### config.mk
export PLATFORM = ihp-sg13g2
export DESIGN_NAME = decodifica_soma_flat
export DESIGN_NICKNAME = d
export VERILOG_FILES = /design/src/rtl/decodifica_soma_pkg.sv /design/src/rtl/decodifica_soma_if.sv /design/src/rtl/decodifica_soma_decod_simb.sv /design/src/rtl/decodifica_soma.sv /design/src/flat_wrapper.sv
export SDC_FILE = /design/constraint.sdc
export NUM_CORES = 1
export LEC_CHECK = 0
export ABC_AREA = 1
export ABC_CLOCK_PERIOD_IN_PS = 1200
export BUFFER_PORTS_ARGS = -buffer_cell sg13g2_buf_4
export CORE_AREA = 25 25 88 91
export DETAILED_ROUTE_END_ITERATION = 7
export DIE_AREA = 0 0 113 116
export HOLD_SLACK_MARGIN = 0.05
export PLACE_DENSITY = 0.87
export SKIP_LAST_GASP = 1
export SYNTH_ARGS = -nofsm -noshare
export SYNTH_HDL_FRONTEND = slang
export SYNTH_SLANG_ARGS = --single-unit
### constraint.sdc
create_clock -name clk -period 1.2 [get_ports clk]
set_input_delay 0.12 -clock clk [delete_from_list [all_inputs] [get_ports clk]]
set_output_delay 0.12 -clock clk [all_outputs]
set_load 0.02 [all_outputs]
### src/rtl/decodifica_soma_pkg.sv
// soma_pkg: shared constants and types for the soma offset-code receive path.
//   CODE_W / DATA_W      : code and decoded data widths
//   CODE_*_MIN/MAX       : legal code windows (unsigned)
//   POS_OFF / NEG_OFF    : offsets removed/added when decoding
//   LAST_BIT             : bit-counter value of the final serial bit
//   out_state_t          : output register occupancy
package soma_pkg;

   localparam int CODE_W = 5;
   localparam int DATA_W = 4;

   localparam logic [CODE_W-1:0] CODE_POS_MIN = 5'd3;
   localparam logic [CODE_W-1:0] CODE_POS_MAX = 5'd10;
   localparam logic [CODE_W-1:0] CODE_NEG_MIN = 5'd22;
   localparam logic [CODE_W-1:0] CODE_NEG_MAX = 5'd29;

   localparam logic [CODE_W-1:0] POS_OFF = 5'd3;
   localparam logic [CODE_W-1:0] NEG_OFF = 5'd2;

   localparam logic [2:0] LAST_BIT = 3'd4;

   typedef enum logic {EMPTY = 1'b0, FULL = 1'b1} out_state_t;

endpackage

### src/rtl/decodifica_soma_if.sv
// decodifica_soma_if: serial input and decoded output handshakes.
//   in_valid/in_ready/in_bit          : serial code bits, LSB first
//   out_valid/out_ready/out_data/err  : decoded symbol
//   slave  : decoder side
//   master : producer/consumer side
interface decodifica_soma_if;

   logic                        in_valid;
   logic                        in_ready;
   logic                        in_bit;
   logic                        out_valid;
   logic                        out_ready;
   logic [soma_pkg::DATA_W-1:0] out_data;
   logic                        out_err;

   modport slave (
      input  in_valid, in_bit, out_ready,
      output in_ready, out_valid, out_data, out_err
   );

   modport master (
      output in_valid, in_bit, out_ready,
      input  in_ready, out_valid, out_data, out_err
   );

endinterface

### src/rtl/decodifica_soma_decod_simb.sv
// decod_simb: combinational decoder of one 5-bit soma code.
//   code : 5-bit code, unsigned
//   data : recovered 4-bit signed value (0 on illegal code)
//   err  : code is outside both legal windows
module decod_simb
   import soma_pkg::*;
(
   input  logic [CODE_W-1:0] code,
   output logic [DATA_W-1:0] data,
   output logic              err
);

   logic [CODE_W-1:0] sum;

   always_comb begin
      err  = 1'b1;
      data = '0;
      sum  = '0;
      if (code >= CODE_POS_MIN && code <= CODE_POS_MAX) begin
         err  = 1'b0;
         sum  = code - POS_OFF;
         data = sum[DATA_W-1:0];
      end else if (code >= CODE_NEG_MIN && code <= CODE_NEG_MAX) begin
         // c+2 wraps mod 32; the low nibble is the negative value
         err  = 1'b0;
         sum  = code + NEG_OFF;
         data = sum[DATA_W-1:0];
      end
   end

endmodule

### src/rtl/decodifica_soma.sv
// decodifica_soma: bit-serial soma code decoder with error counter.
//   clk, rst_n : clock, asynchronous active-low reset
//   bus        : serial input / decoded output handshakes (slave)
//   clr_err    : synchronous clear of err_count (wins over increment)
//   err_count  : saturating count of illegal codes
module decodifica_soma
   import soma_pkg::*;
#(
   parameter int CNT_W = 8
) (
   input  logic               clk,
   input  logic               rst_n,
   decodifica_soma_if.slave   bus,
   input  logic               clr_err,
   output logic [CNT_W-1:0]   err_count
);

   logic [2:0]        cnt;
   logic [CODE_W-1:0] sh;
   out_state_t        st;
   logic [DATA_W-1:0] data_q;
   logic              err_q;

   logic              xfer;
   logic              done;
   logic [CODE_W-1:0] code;
   logic [DATA_W-1:0] dec_data;
   logic              dec_err;

   // Only the final bit can stall, and only while the held symbol is unread
   assign bus.in_ready = !(cnt == LAST_BIT && st == FULL && !bus.out_ready);
   assign xfer         = bus.in_valid && bus.in_ready;
   assign done         = xfer && (cnt == LAST_BIT);
   // Decode uses the live bit as bit 4 so the symbol lands on the same edge
   assign code         = {bus.in_bit, sh[3:0]};

   decod_simb u_decod (
      .code (code),
      .data (dec_data),
      .err  (dec_err)
   );

   always_ff @(posedge clk or negedge rst_n) begin
      if (!rst_n) begin
         cnt <= '0;
         sh  <= '0;
      end else if (xfer) begin
         sh[cnt] <= bus.in_bit;
         cnt     <= done ? 3'd0 : cnt + 3'd1;
      end
   end

   always_ff @(posedge clk or negedge rst_n) begin
      if (!rst_n) begin
         st     <= EMPTY;
         data_q <= '0;
         err_q  <= 1'b0;
      end else begin
         case (st)
            EMPTY: begin
               if (done) begin
                  st     <= FULL;
                  data_q <= dec_data;
                  err_q  <= dec_err;
               end
            end
            FULL: begin
               // done while FULL implies out_ready (in_ready gates it)
               if (done) begin
                  data_q <= dec_data;
                  err_q  <= dec_err;
               end else if (bus.out_ready) begin
                  st <= EMPTY;
               end
            end
            default: st <= EMPTY;
         endcase
      end
   end

   assign bus.out_valid = (st == FULL);
   assign bus.out_data  = data_q;
   assign bus.out_err   = err_q;

   always_ff @(posedge clk or negedge rst_n) begin
      if (!rst_n) begin
         err_count <= '0;
      end else if (clr_err) begin
         err_count <= '0;
      end else if (done && dec_err && err_count != '1) begin
         err_count <= err_count + CNT_W'(1);
      end
   end

endmodule

### src/flat_wrapper.sv
// flat-port wrapper written by rule: the top's interface ports become plain ports
module decodifica_soma_flat import soma_pkg::*;
#(
   parameter int CNT_W = 8
)
  (clk, rst_n, clr_err, err_count, bus_in_valid, bus_in_bit, bus_out_ready, bus_in_ready, bus_out_valid, bus_out_data, bus_out_err);
  decodifica_soma_if bus_i ();
  input  logic clk;
  input  logic rst_n;
  input  logic clr_err;
  output logic [CNT_W-1:0] err_count;
  input wire logic [$bits(bus_i.in_valid)-1:0] bus_in_valid;
  input wire logic [$bits(bus_i.in_bit)-1:0] bus_in_bit;
  input wire logic [$bits(bus_i.out_ready)-1:0] bus_out_ready;
  output wire logic [$bits(bus_i.in_ready)-1:0] bus_in_ready;
  output wire logic [$bits(bus_i.out_valid)-1:0] bus_out_valid;
  output wire logic [$bits(bus_i.out_data)-1:0] bus_out_data;
  output wire logic [$bits(bus_i.out_err)-1:0] bus_out_err;
  assign bus_i.in_valid = bus_in_valid;
  assign bus_i.in_bit = bus_in_bit;
  assign bus_i.out_ready = bus_out_ready;
  assign bus_in_ready = bus_i.in_ready;
  assign bus_out_valid = bus_i.out_valid;
  assign bus_out_data = bus_i.out_data;
  assign bus_out_err = bus_i.out_err;
  decodifica_soma #(.CNT_W(CNT_W)) u_core (.clk(clk), .rst_n(rst_n), .bus(bus_i), .clr_err(clr_err), .err_count(err_count));
endmodule
==> reports/results.tsv, run 1 <==
metric	value	unit
LEAKAGE	108	nW
most frequent cell after synthesis	nand2_1	
# Taps	0	
critical path arrival	1.25	ns
via count of the first global-routing pass	1028	
first-pass GRT wire length	6080	um
total grt overflow	0	
CTS tree	done	
outcome	finished, final reports clean	
H-tree levels	2	
Initial DRC Count	92	
Antenna Violating Nets Remaining	0	
I/O pin total	21	
clk slew on worst S/H paths	0.07	ns
register area	0.00103	mm^2
fillers	223	
drt first pass iters	4	
Mean Syn Cell Area	14.1	um^2
CTS max path bufs	2	
TritonCTS Buffers	5	
GRT Util Overall	4.16	%
Clock Latency Late Sink	0.20	ns
clk_skew	0.00804	ns
# port buffers	20	
Root Driver	buf_2	
Post-Synthesis Cells	143	
Die Ht	116	um
Cell Area, Synth	0.00201	mm^2
Synth top area share	51.2	%
DP HPWL	2950	um
Distinct cells, synth	19	
critical path required time	1.29	ns
HP Class	in2reg	
fmax	0.861	GHz
hold_ws	0.0923	ns
Ys Warns	1	
Worst Path Max Fanout	7	
drt wl/cell	20.9	um
synth cell count leaders	nand2_1, dfrbpq_1, inv_1	
Critical Path Max Stage Delay	0.23	ns
sequential area share after synthesis	51.2	%
area occupied by multi-input gates	860	um^2
diode count	0	
share of layout cells above drive strength 1	19.6	%
Yosys top cell by area	dfrbpq_1	
total power	2.13	mW
initial antenna violation count	0	
Die Area	0.0131	mm^2
Max VDD drop	6120	uV
ys flop type	dfrbpq_1	
synth-to-layout area growth	22.5	%
Synth area leaders	dfrbpq_1, nand2_1, nor2_1	
Slew headroom	92.1	%
Die X-Extent	113	um
Setup TNS	0	ns
element type at the critical path start	flip-flop	
Nets	189	
post-synth net total	149	
P per Cell Area	864	mW/mm^2
actual slew at the worst max-slew pin	0.197	ns
FP Rows	17	
Worst path slowest cell	dfrbpq_2	
Final setup violation count	0	
Final period util	96.8	%
Max Cap Viol	0	
final wirelength	3850	um
Setup crit end kind	flip-flop	
Worst Setup Path Type	reg2reg	
Starting Density	50.1	%
Via Count	1044	
Placed Cells	170	
core area	0.00401	mm^2
final slew viol count	0	
DRC Markers	0	
Period minus WS final	1.16	ns
Finished Layout Cells	184	
clock tree sinks	21	
max-fanout violation count	0	
pin count of the biggest net entering global routing	9	
DR vias/cell	5.67	
Final Hold Fails	0	
RD Place Congestion	0.519	
Cell Chain, Critical Path	nand3_1 -> nor3_2 -> nand4_1 -> nand2_2 -> nand2_2 -> nand2_1 -> nand2_1	
Yosys reg bits	21	
[area by class of cell]
cell class	instances	area share, %
timing repair buffer	34	15.9
inverter	21	4.64
clock inverter	3	0.663
multi-input combinational	100	34.9
sequential	21	42.0
clock buffer	5	1.84
[flip-flops by register name (all words and copies together) (netlist names)]
| register | cells |
|---|---|
| u_core.cnt | 3 |
| u_core.bus.out_data | 4 |
| u_core.bus.out_err | 1 |
| u_core.err_count | 8 |
| u_core.bus.out_valid | 1 |
| u_core.sh | 4 |
[routing by layer]
layer | routed length, um | track usage, % | vias up
Metal1 | - | - | 555
Metal2 | 2010 | 10.7 | 451
Metal3 | 1590 | 6.30 | 38
Metal4 | 247 | 0.105 | 0
Metal5 | 0 | 0 | -
[report_power, final]
part,internal [mW],switching [mW],total (mW)
registers,1.22,0.106,1.33
logic,0.241,0.314,0.556
clock network,0.0907,0.154,0.245
total,1.55,0.575,2.13
[timing repair]
action,4_1_cts,5_1_grt
setup buffers,0,6
gates resized for setup,0,3
endpoints found under the setup margin,0,7
hold buffers,0,0
[worst max-delay path: cells and delay by family, from the launching register on]
family	cells	cell delay [ns]
flip-flops	1	0.23
AND/OR/NAND/NOR	7	0.83
[logic make-up after synthesis]
group | Yosys count | synth area share, %
AND/OR/NAND/NOR | 79 | 32.8
AO/OA/AOI/OAI | 20 | 9.29
XOR/XNOR | 1 | 0.722
flip-flops | 21 | 51.2
buffers and inverters | 22 | 6.05
[path summary, 6_finish.rpt]
kind	startpoint	to	slack, ns	depth (start not counted)
setup / recovery	u_core.err_count[0]	u_core.err_count[2]	0.04	7
hold / removal	bus_in_valid	u_core.cnt[0]	0.09	3
setup reg to reg	u_core.err_count[0]	u_core.err_count[2]	0.04	7
hold reg to reg	u_core.bus.out_data[0]	u_core.bus.out_data[0]	0.30	2
max in group asynchronous	rst_n	u_core.err_count[5]	0.82	2
min in group asynchronous	rst_n	u_core.sh[1]	0.12	1
[cell usage in the layout, fill, tap and decap left out, drive strengths merged]
cell type / netlist / final
a21o: 1 / 1
a21oi: 10 / 10
a22oi: 1 / 1
buf: 1 / 39
dfrbpq: 21 / 21
inv: 21 / 24
nand2: 36 / 36
nand2b: 1 / 1
nand3: 12 / 12
nand4: 1 / 1
nor2: 18 / 18
nor2b: 2 / 2
nor3: 8 / 8
nor4: 1 / 1
o21ai: 8 / 8
xor2: 1 / 1
[metrics by stage]
stage                     setup slack (ns)  cell area, um^2  util [%]
final                               0.0390             2460      61.4
after global routing               -0.0360             2460      61.4
after CTS                           0.0257             2410      60.2
after detailed placement            0.0504             2350      58.6
after global placement               0.124             2350      58.6
after floorplan                      0.151             2010         -
Note: power is estimated with default switching activity, not from simulation.
==> inputs of run 2 (changes only) <==
--- a/config.mk
+++ b/config.mk
@@ -8,11 +8,11 @@
 export ABC_AREA = 1
 export ABC_CLOCK_PERIOD_IN_PS = 1200
 export BUFFER_PORTS_ARGS = -buffer_cell sg13g2_buf_4
-export CORE_AREA = 25 25 88 91
+export CORE_MARGIN = 25
+export CORE_UTILIZATION = 51
 export DETAILED_ROUTE_END_ITERATION = 7
-export DIE_AREA = 0 0 113 116
 export HOLD_SLACK_MARGIN = 0.05
-export PLACE_DENSITY = 0.87
+export PLACE_DENSITY = 0.86
 export SKIP_LAST_GASP = 1
 export SYNTH_ARGS = -nofsm -noshare
 export SYNTH_HDL_FRONTEND = slang
==> reports/results.tsv, run 2 (synthesized netlist as in run 1, its figures left out) <==
metric	value	unit
Final Hold Fails	0	
via count of the first global-routing pass	1013	
first-pass GRT wire length	6000	um
element type at the critical path start	flip-flop	
share of layout cells above drive strength 1	21.4	%
# Taps	0	
DP HPWL	3110	um
Die X-Extent	113	um
Starting Density	53.7	%
Worst Path Max Fanout	6	
commonest non-fill, non-tap cell in the layout	nand2_1	
Final setup violation count	0	
I/O pin total	21	
synth-to-layout area growth	22.1	%
Antenna Violating Nets Remaining	0	
TritonCTS Buffers	5	
Clock Latency Late Sink	0.19	ns
total grt overflow	0	
Die Area	0.0127	mm^2
Setup TNS	0	ns
P per Cell Area	871	mW/mm^2
clk slew on worst S/H paths	0.07	ns
CTS tree	done	
clock tree sinks	21	
max-fanout violation count	0	
Placed Cells	169	
Max Cap Viol	0	
Final Cell Area	0.00245	mm^2
Die Ht	113	um
drt first pass iters	4	
DRC Markers	0	
H-tree levels	2	
actual slew at the worst max-slew pin	0.207	ns
Root Driver	buf_2	
# port buffers	20	
outcome	finished, final reports clean	
Initial DRC Count	80	
Via Count	1018	
Slew headroom	91.7	%
Worst Setup Path Type	reg2reg	
HP Class	in2reg	
initial antenna violation count	0	
Period minus WS final	1.11	ns
Largest Register	u_core.err_count	
Largest register FFs	8	
fmax	0.901	GHz
final wirelength	3850	um
FP Rows	16	
final slew viol count	0	
critical path arrival	1.18	ns
core area	0.00374	mm^2
Setup crit end kind	flip-flop	
DR vias/cell	5.59	
critical path required time	1.27	ns
Final period util	92.5	%
Finished Layout Cells	182	
CTS Hold Bufs	0	
drt wl/cell	21.1	um
CTS max path bufs	2	
pin count of the biggest net entering global routing	9	
GRT Util Overall	4.40	%
commonest cells after routing, fill and taps aside	nand2_1, inv_1, buf_4	
Nets	187	
RD Place Congestion	0.491	
clk_skew	0.0114	ns
diode count	0	
Placed Area	0.00234	mm^2
Max VDD drop	6760	uV
LEAKAGE	91.0	nW
run 2: cell count changes in the layout (fill, tap and decap cells not counted), sizes merged:
cell / change
buf: -2
run 2: area by class of cell:
cell class / instances / area, um^2
inverter: 21 / 114
multi-input combinational: 100 / 864
clock inverter: 3 / 16.3
timing repair buffer: 32 / 377
clock buffer: 5 / 45.4
sequential: 21 / 1040
fill: 205 / 1290
run 2: power breakdown:
group          total (mW)  internal, mW  switching [mW]
logic               0.562         0.241           0.320
clock network       0.239        0.0908           0.149
registers            1.34          1.22           0.112
run 2: worst max-delay path, stage by stage (launching register included):
cell and delay, ns:
dfrbpq_2 0.23, nand3_1 0.14, nor3_2 0.13, buf_1 0.10, nand2_1 0.07, inv_1 0.05, nor2_1 0.04, nor3_1 0.10
nand2_1 0.08, nand2_1 0.04
run 2: per-stage QoR:
stage	worst slack (ns)	util, %	hold slack (ns)	total power [mW]
finish	0.0898	65.6	0.105	2.14
global route	-0.00321	65.6	0.0927	2.26
CTS	0.0243	64.6	0.100	2.13
detailed placement	0.00873	62.6	0.288	1.90
global placement	0.0989	62.6	0.281	1.86
floorplan	0.151	-	0.217	1.65
run 2: timing repair:
item	CTS	global route
endpoints found under the setup margin	3	7
pin swaps	1	2
resized for setup	0	6
setup buffers	2	3
run 2: worst paths after layout:
check                                        from  depth (start not counted)  slack, ns                endpoint
setup / recovery              u_core.err_count[0]                          9       0.09     u_core.err_count[6]
hold / removal                       bus_in_valid                          3       0.10           u_core.cnt[0]
setup reg to reg              u_core.err_count[0]                          9       0.09     u_core.err_count[6]
hold reg to reg            u_core.bus.out_data[0]                          2       0.31  u_core.bus.out_data[0]
max in group asynchronous                   rst_n                          2       0.80  u_core.bus.out_data[3]
min in group asynchronous                   rst_n                          1       0.13     u_core.err_count[4]
run 2: routing by layer:
layer | vias up | GRT usage [%] | wire length [um]
Metal3 | 20 | 6.41 | 1540
Metal2 | 445 | 11.8 | 2200
Metal5 | - | 0 | 0
Metal4 | 0 | 0 | 105
Metal1 | 553 | - | -
==> inputs of run 3 (changes only) <==
--- a/config.mk
+++ b/config.mk
@@ -6,7 +6,7 @@
 export NUM_CORES = 1
 export LEC_CHECK = 0
 export ABC_AREA = 1
-export ABC_CLOCK_PERIOD_IN_PS = 1200
+export ABC_CLOCK_PERIOD_IN_PS = 1310
 export BUFFER_PORTS_ARGS = -buffer_cell sg13g2_buf_4
 export CORE_MARGIN = 25
 export CORE_UTILIZATION = 51
==> constraint.sdc (replaced) <==
create_clock -name clk -period 1.31 [get_ports clk]
set_input_delay 0.131 -clock clk [delete_from_list [all_inputs] [get_ports clk]]
set_output_delay 0.131 -clock clk [all_outputs]
set_load 0.02 [all_outputs]
==> reports/results.tsv, run 3 (synthesized netlist as in run 1, its figures left out) <==
metric	value	unit
outcome	finished, final reports clean	
DRC Markers	0	
# port buffers	20	
TritonCTS Buffers	5	
max-fanout violation count	0	
total grt overflow	0	
Via Count	980	
Largest register FFs	8	
Setup TNS	0	ns
clk slew on worst S/H paths	0.07	ns
Slew headroom	91.5	%
CTS Hold Bufs	0	
initial antenna violation count	0	
Worst Path Max Fanout	8	
cell mode on critical path	nand2_2	
Switching Fraction	26.5	%
Final period util	91.5	%
clock network fraction of total power	11.3	%
diode count	0	
commonest cells after routing, fill and taps aside	nand2_1, inv_1, dfrbpq_1	
critical path arrival	1.27	ns
Critical Path Max Stage Delay	0.22	ns
fillers	209	
DP HPWL	2800	um
pin count of the biggest net entering global routing	9	
DR vias/cell	5.60	
FP Rows	16	
Starting Density	53.7	%
crit-path leading delay family	simple AND/OR/NAND/NOR gates	
Placed Area	0.00232	mm^2
drt wl/cell	20.0	um
Nets	180	
LEAKAGE	94.8	nW
Die X-Extent	113	um
total power	1.92	mW
Final setup violation count	0	
Clock Latency Late Sink	0.19	ns
core area	0.00374	mm^2
synth-to-layout area growth	19.0	%
Root Driver	buf_2	
sequential share of power	63.2	%
Largest Register	u_core.err_count	
hold_ws	0.114	ns
# Taps	0	
Period minus WS final	1.20	ns
Worst Setup Path Type	reg2reg	
element type at the critical path start	flip-flop	
I/O pin total	21	
flop-to-flop setup slack	0.11	ns
Worst path slowest cell	dfrbpq_1	
Setup crit end kind	flip-flop	
H-tree levels	2	
Buf/Inv on CP	0	
drt first pass iters	5	
commonest non-fill, non-tap cell in the layout	nand2_1	
critical path required time	1.38	ns
via count of the first global-routing pass	1012	
share of layout cells above drive strength 1	18.9	%
HP Class	in2reg	
Cell Chain, Critical Path	nor2_2 -> nand2_2 -> nor3_2 -> nand2_2 -> nor2_2 -> nand2_2 -> nand2_2 -> nand2_1 -> nand2_1	
cell-internal power	1.41	mW
first-pass GRT wire length	5640	um
actual slew at the worst max-slew pin	0.213	ns
Final Cell Area	0.00239	mm^2
fmax	0.834	GHz
RSZ-0062 raised after global routing	no	
Max VDD drop	6420	uV
Die Ht	113	um
final slew viol count	0	
combinational power share	25.5	%
RD Place Congestion	0.491	
final wirelength	3500	um
clock tree sinks	21	
CTS tree	done	
CTS max path bufs	2	
clk_skew	0.0105	ns
GRT Util Overall	4.02	%
Initial DRC Count	65	
Net Sw Power	509	uW
Die Area	0.0127	mm^2
Max Cap Viol	0	
P per Cell Area	803	mW/mm^2
Final Hold Fails	0	
Antenna Violating Nets Remaining	0	
-- run 3: cell types whose count changed in the layout (fill, tap and decap cells not counted) --
cell	before	now
dfrbpq_2	5	0
nand2_1	31	32
buf_1	12	5
dfrbpq_1	16	21
nand2_2	5	4
-- run 3: per-stage QoR --
step	cells	setup slack [ns]	utilization (%)
5_1_grt	175	0.00339	63.9
6_report	175	0.111	63.9
2_1_floorplan	143	0.261	-
3_5_place_dp	165	0.145	61.8
4_1_cts	173	0.110	63.5
3_3_place_gp	165	0.182	61.8
-- run 3: routing by layer --
layer   GRT usage, %  wire (um)
Metal3          6.01       1420
Metal4             0         93
Metal2          10.6       1990
Metal5             0          0
-- run 3: worst reg2reg max path: stages (launching register included) --
cell and delay [ns]:
dfrbpq_1 0.22, nor2_2 0.10, nand2_2 0.09, nor3_2 0.16
nand2_2 0.08, nor2_2 0.09, nand2_2 0.14, nand2_2 0.10
nand2_1 0.07, nand2_1 0.04
-- run 3: path summary, 6_finish.rpt --
path	start	to	cells after the start
max	u_core.cnt[1]	u_core.err_count[5]	9
min	bus_in_valid	u_core.cnt[0]	3
max reg2reg	u_core.cnt[1]	u_core.err_count[5]	9
min reg2reg	u_core.bus.out_data[2]	u_core.bus.out_data[2]	2
max in group asynchronous	rst_n	u_core.err_count[7]	2
min in group asynchronous	rst_n	u_core.err_count[2]	1
-- run 3: timing repair --
item                       in CTS  in global routing
gates resized for setup         0                  0
setup endpoints to repair       0                  6
setup buffers                   0                  2
-- run 3: power groups by stage --
| stage | combinational, mW | sequential [mW] | clock [mW] |
|---|---|---|---|
| 2_1_floorplan | 0.253 | 1.26 | 0 |
| 3_3_place_gp | 0.473 | 1.22 | 0 |
| 3_5_place_dp | 0.490 | 1.23 | 0 |
| 4_1_cts | 0.493 | 1.21 | 0.221 |
| 5_1_grt | 0.548 | 1.23 | 0.251 |
| 6_report | 0.490 | 1.21 | 0.216 |
-- run 3: cell type report --
cell class	instances	area [um^2]	share of cell area [%]
Clock buffer	5	45.4	1.90
Timing Repair Buffer	25	327	13.7
Inverter	21	114	4.78
Clock inverter	3	16.3	0.683
Multi-Input combinational cell	100	860	36.0
Sequential cell	21	1030	43.0
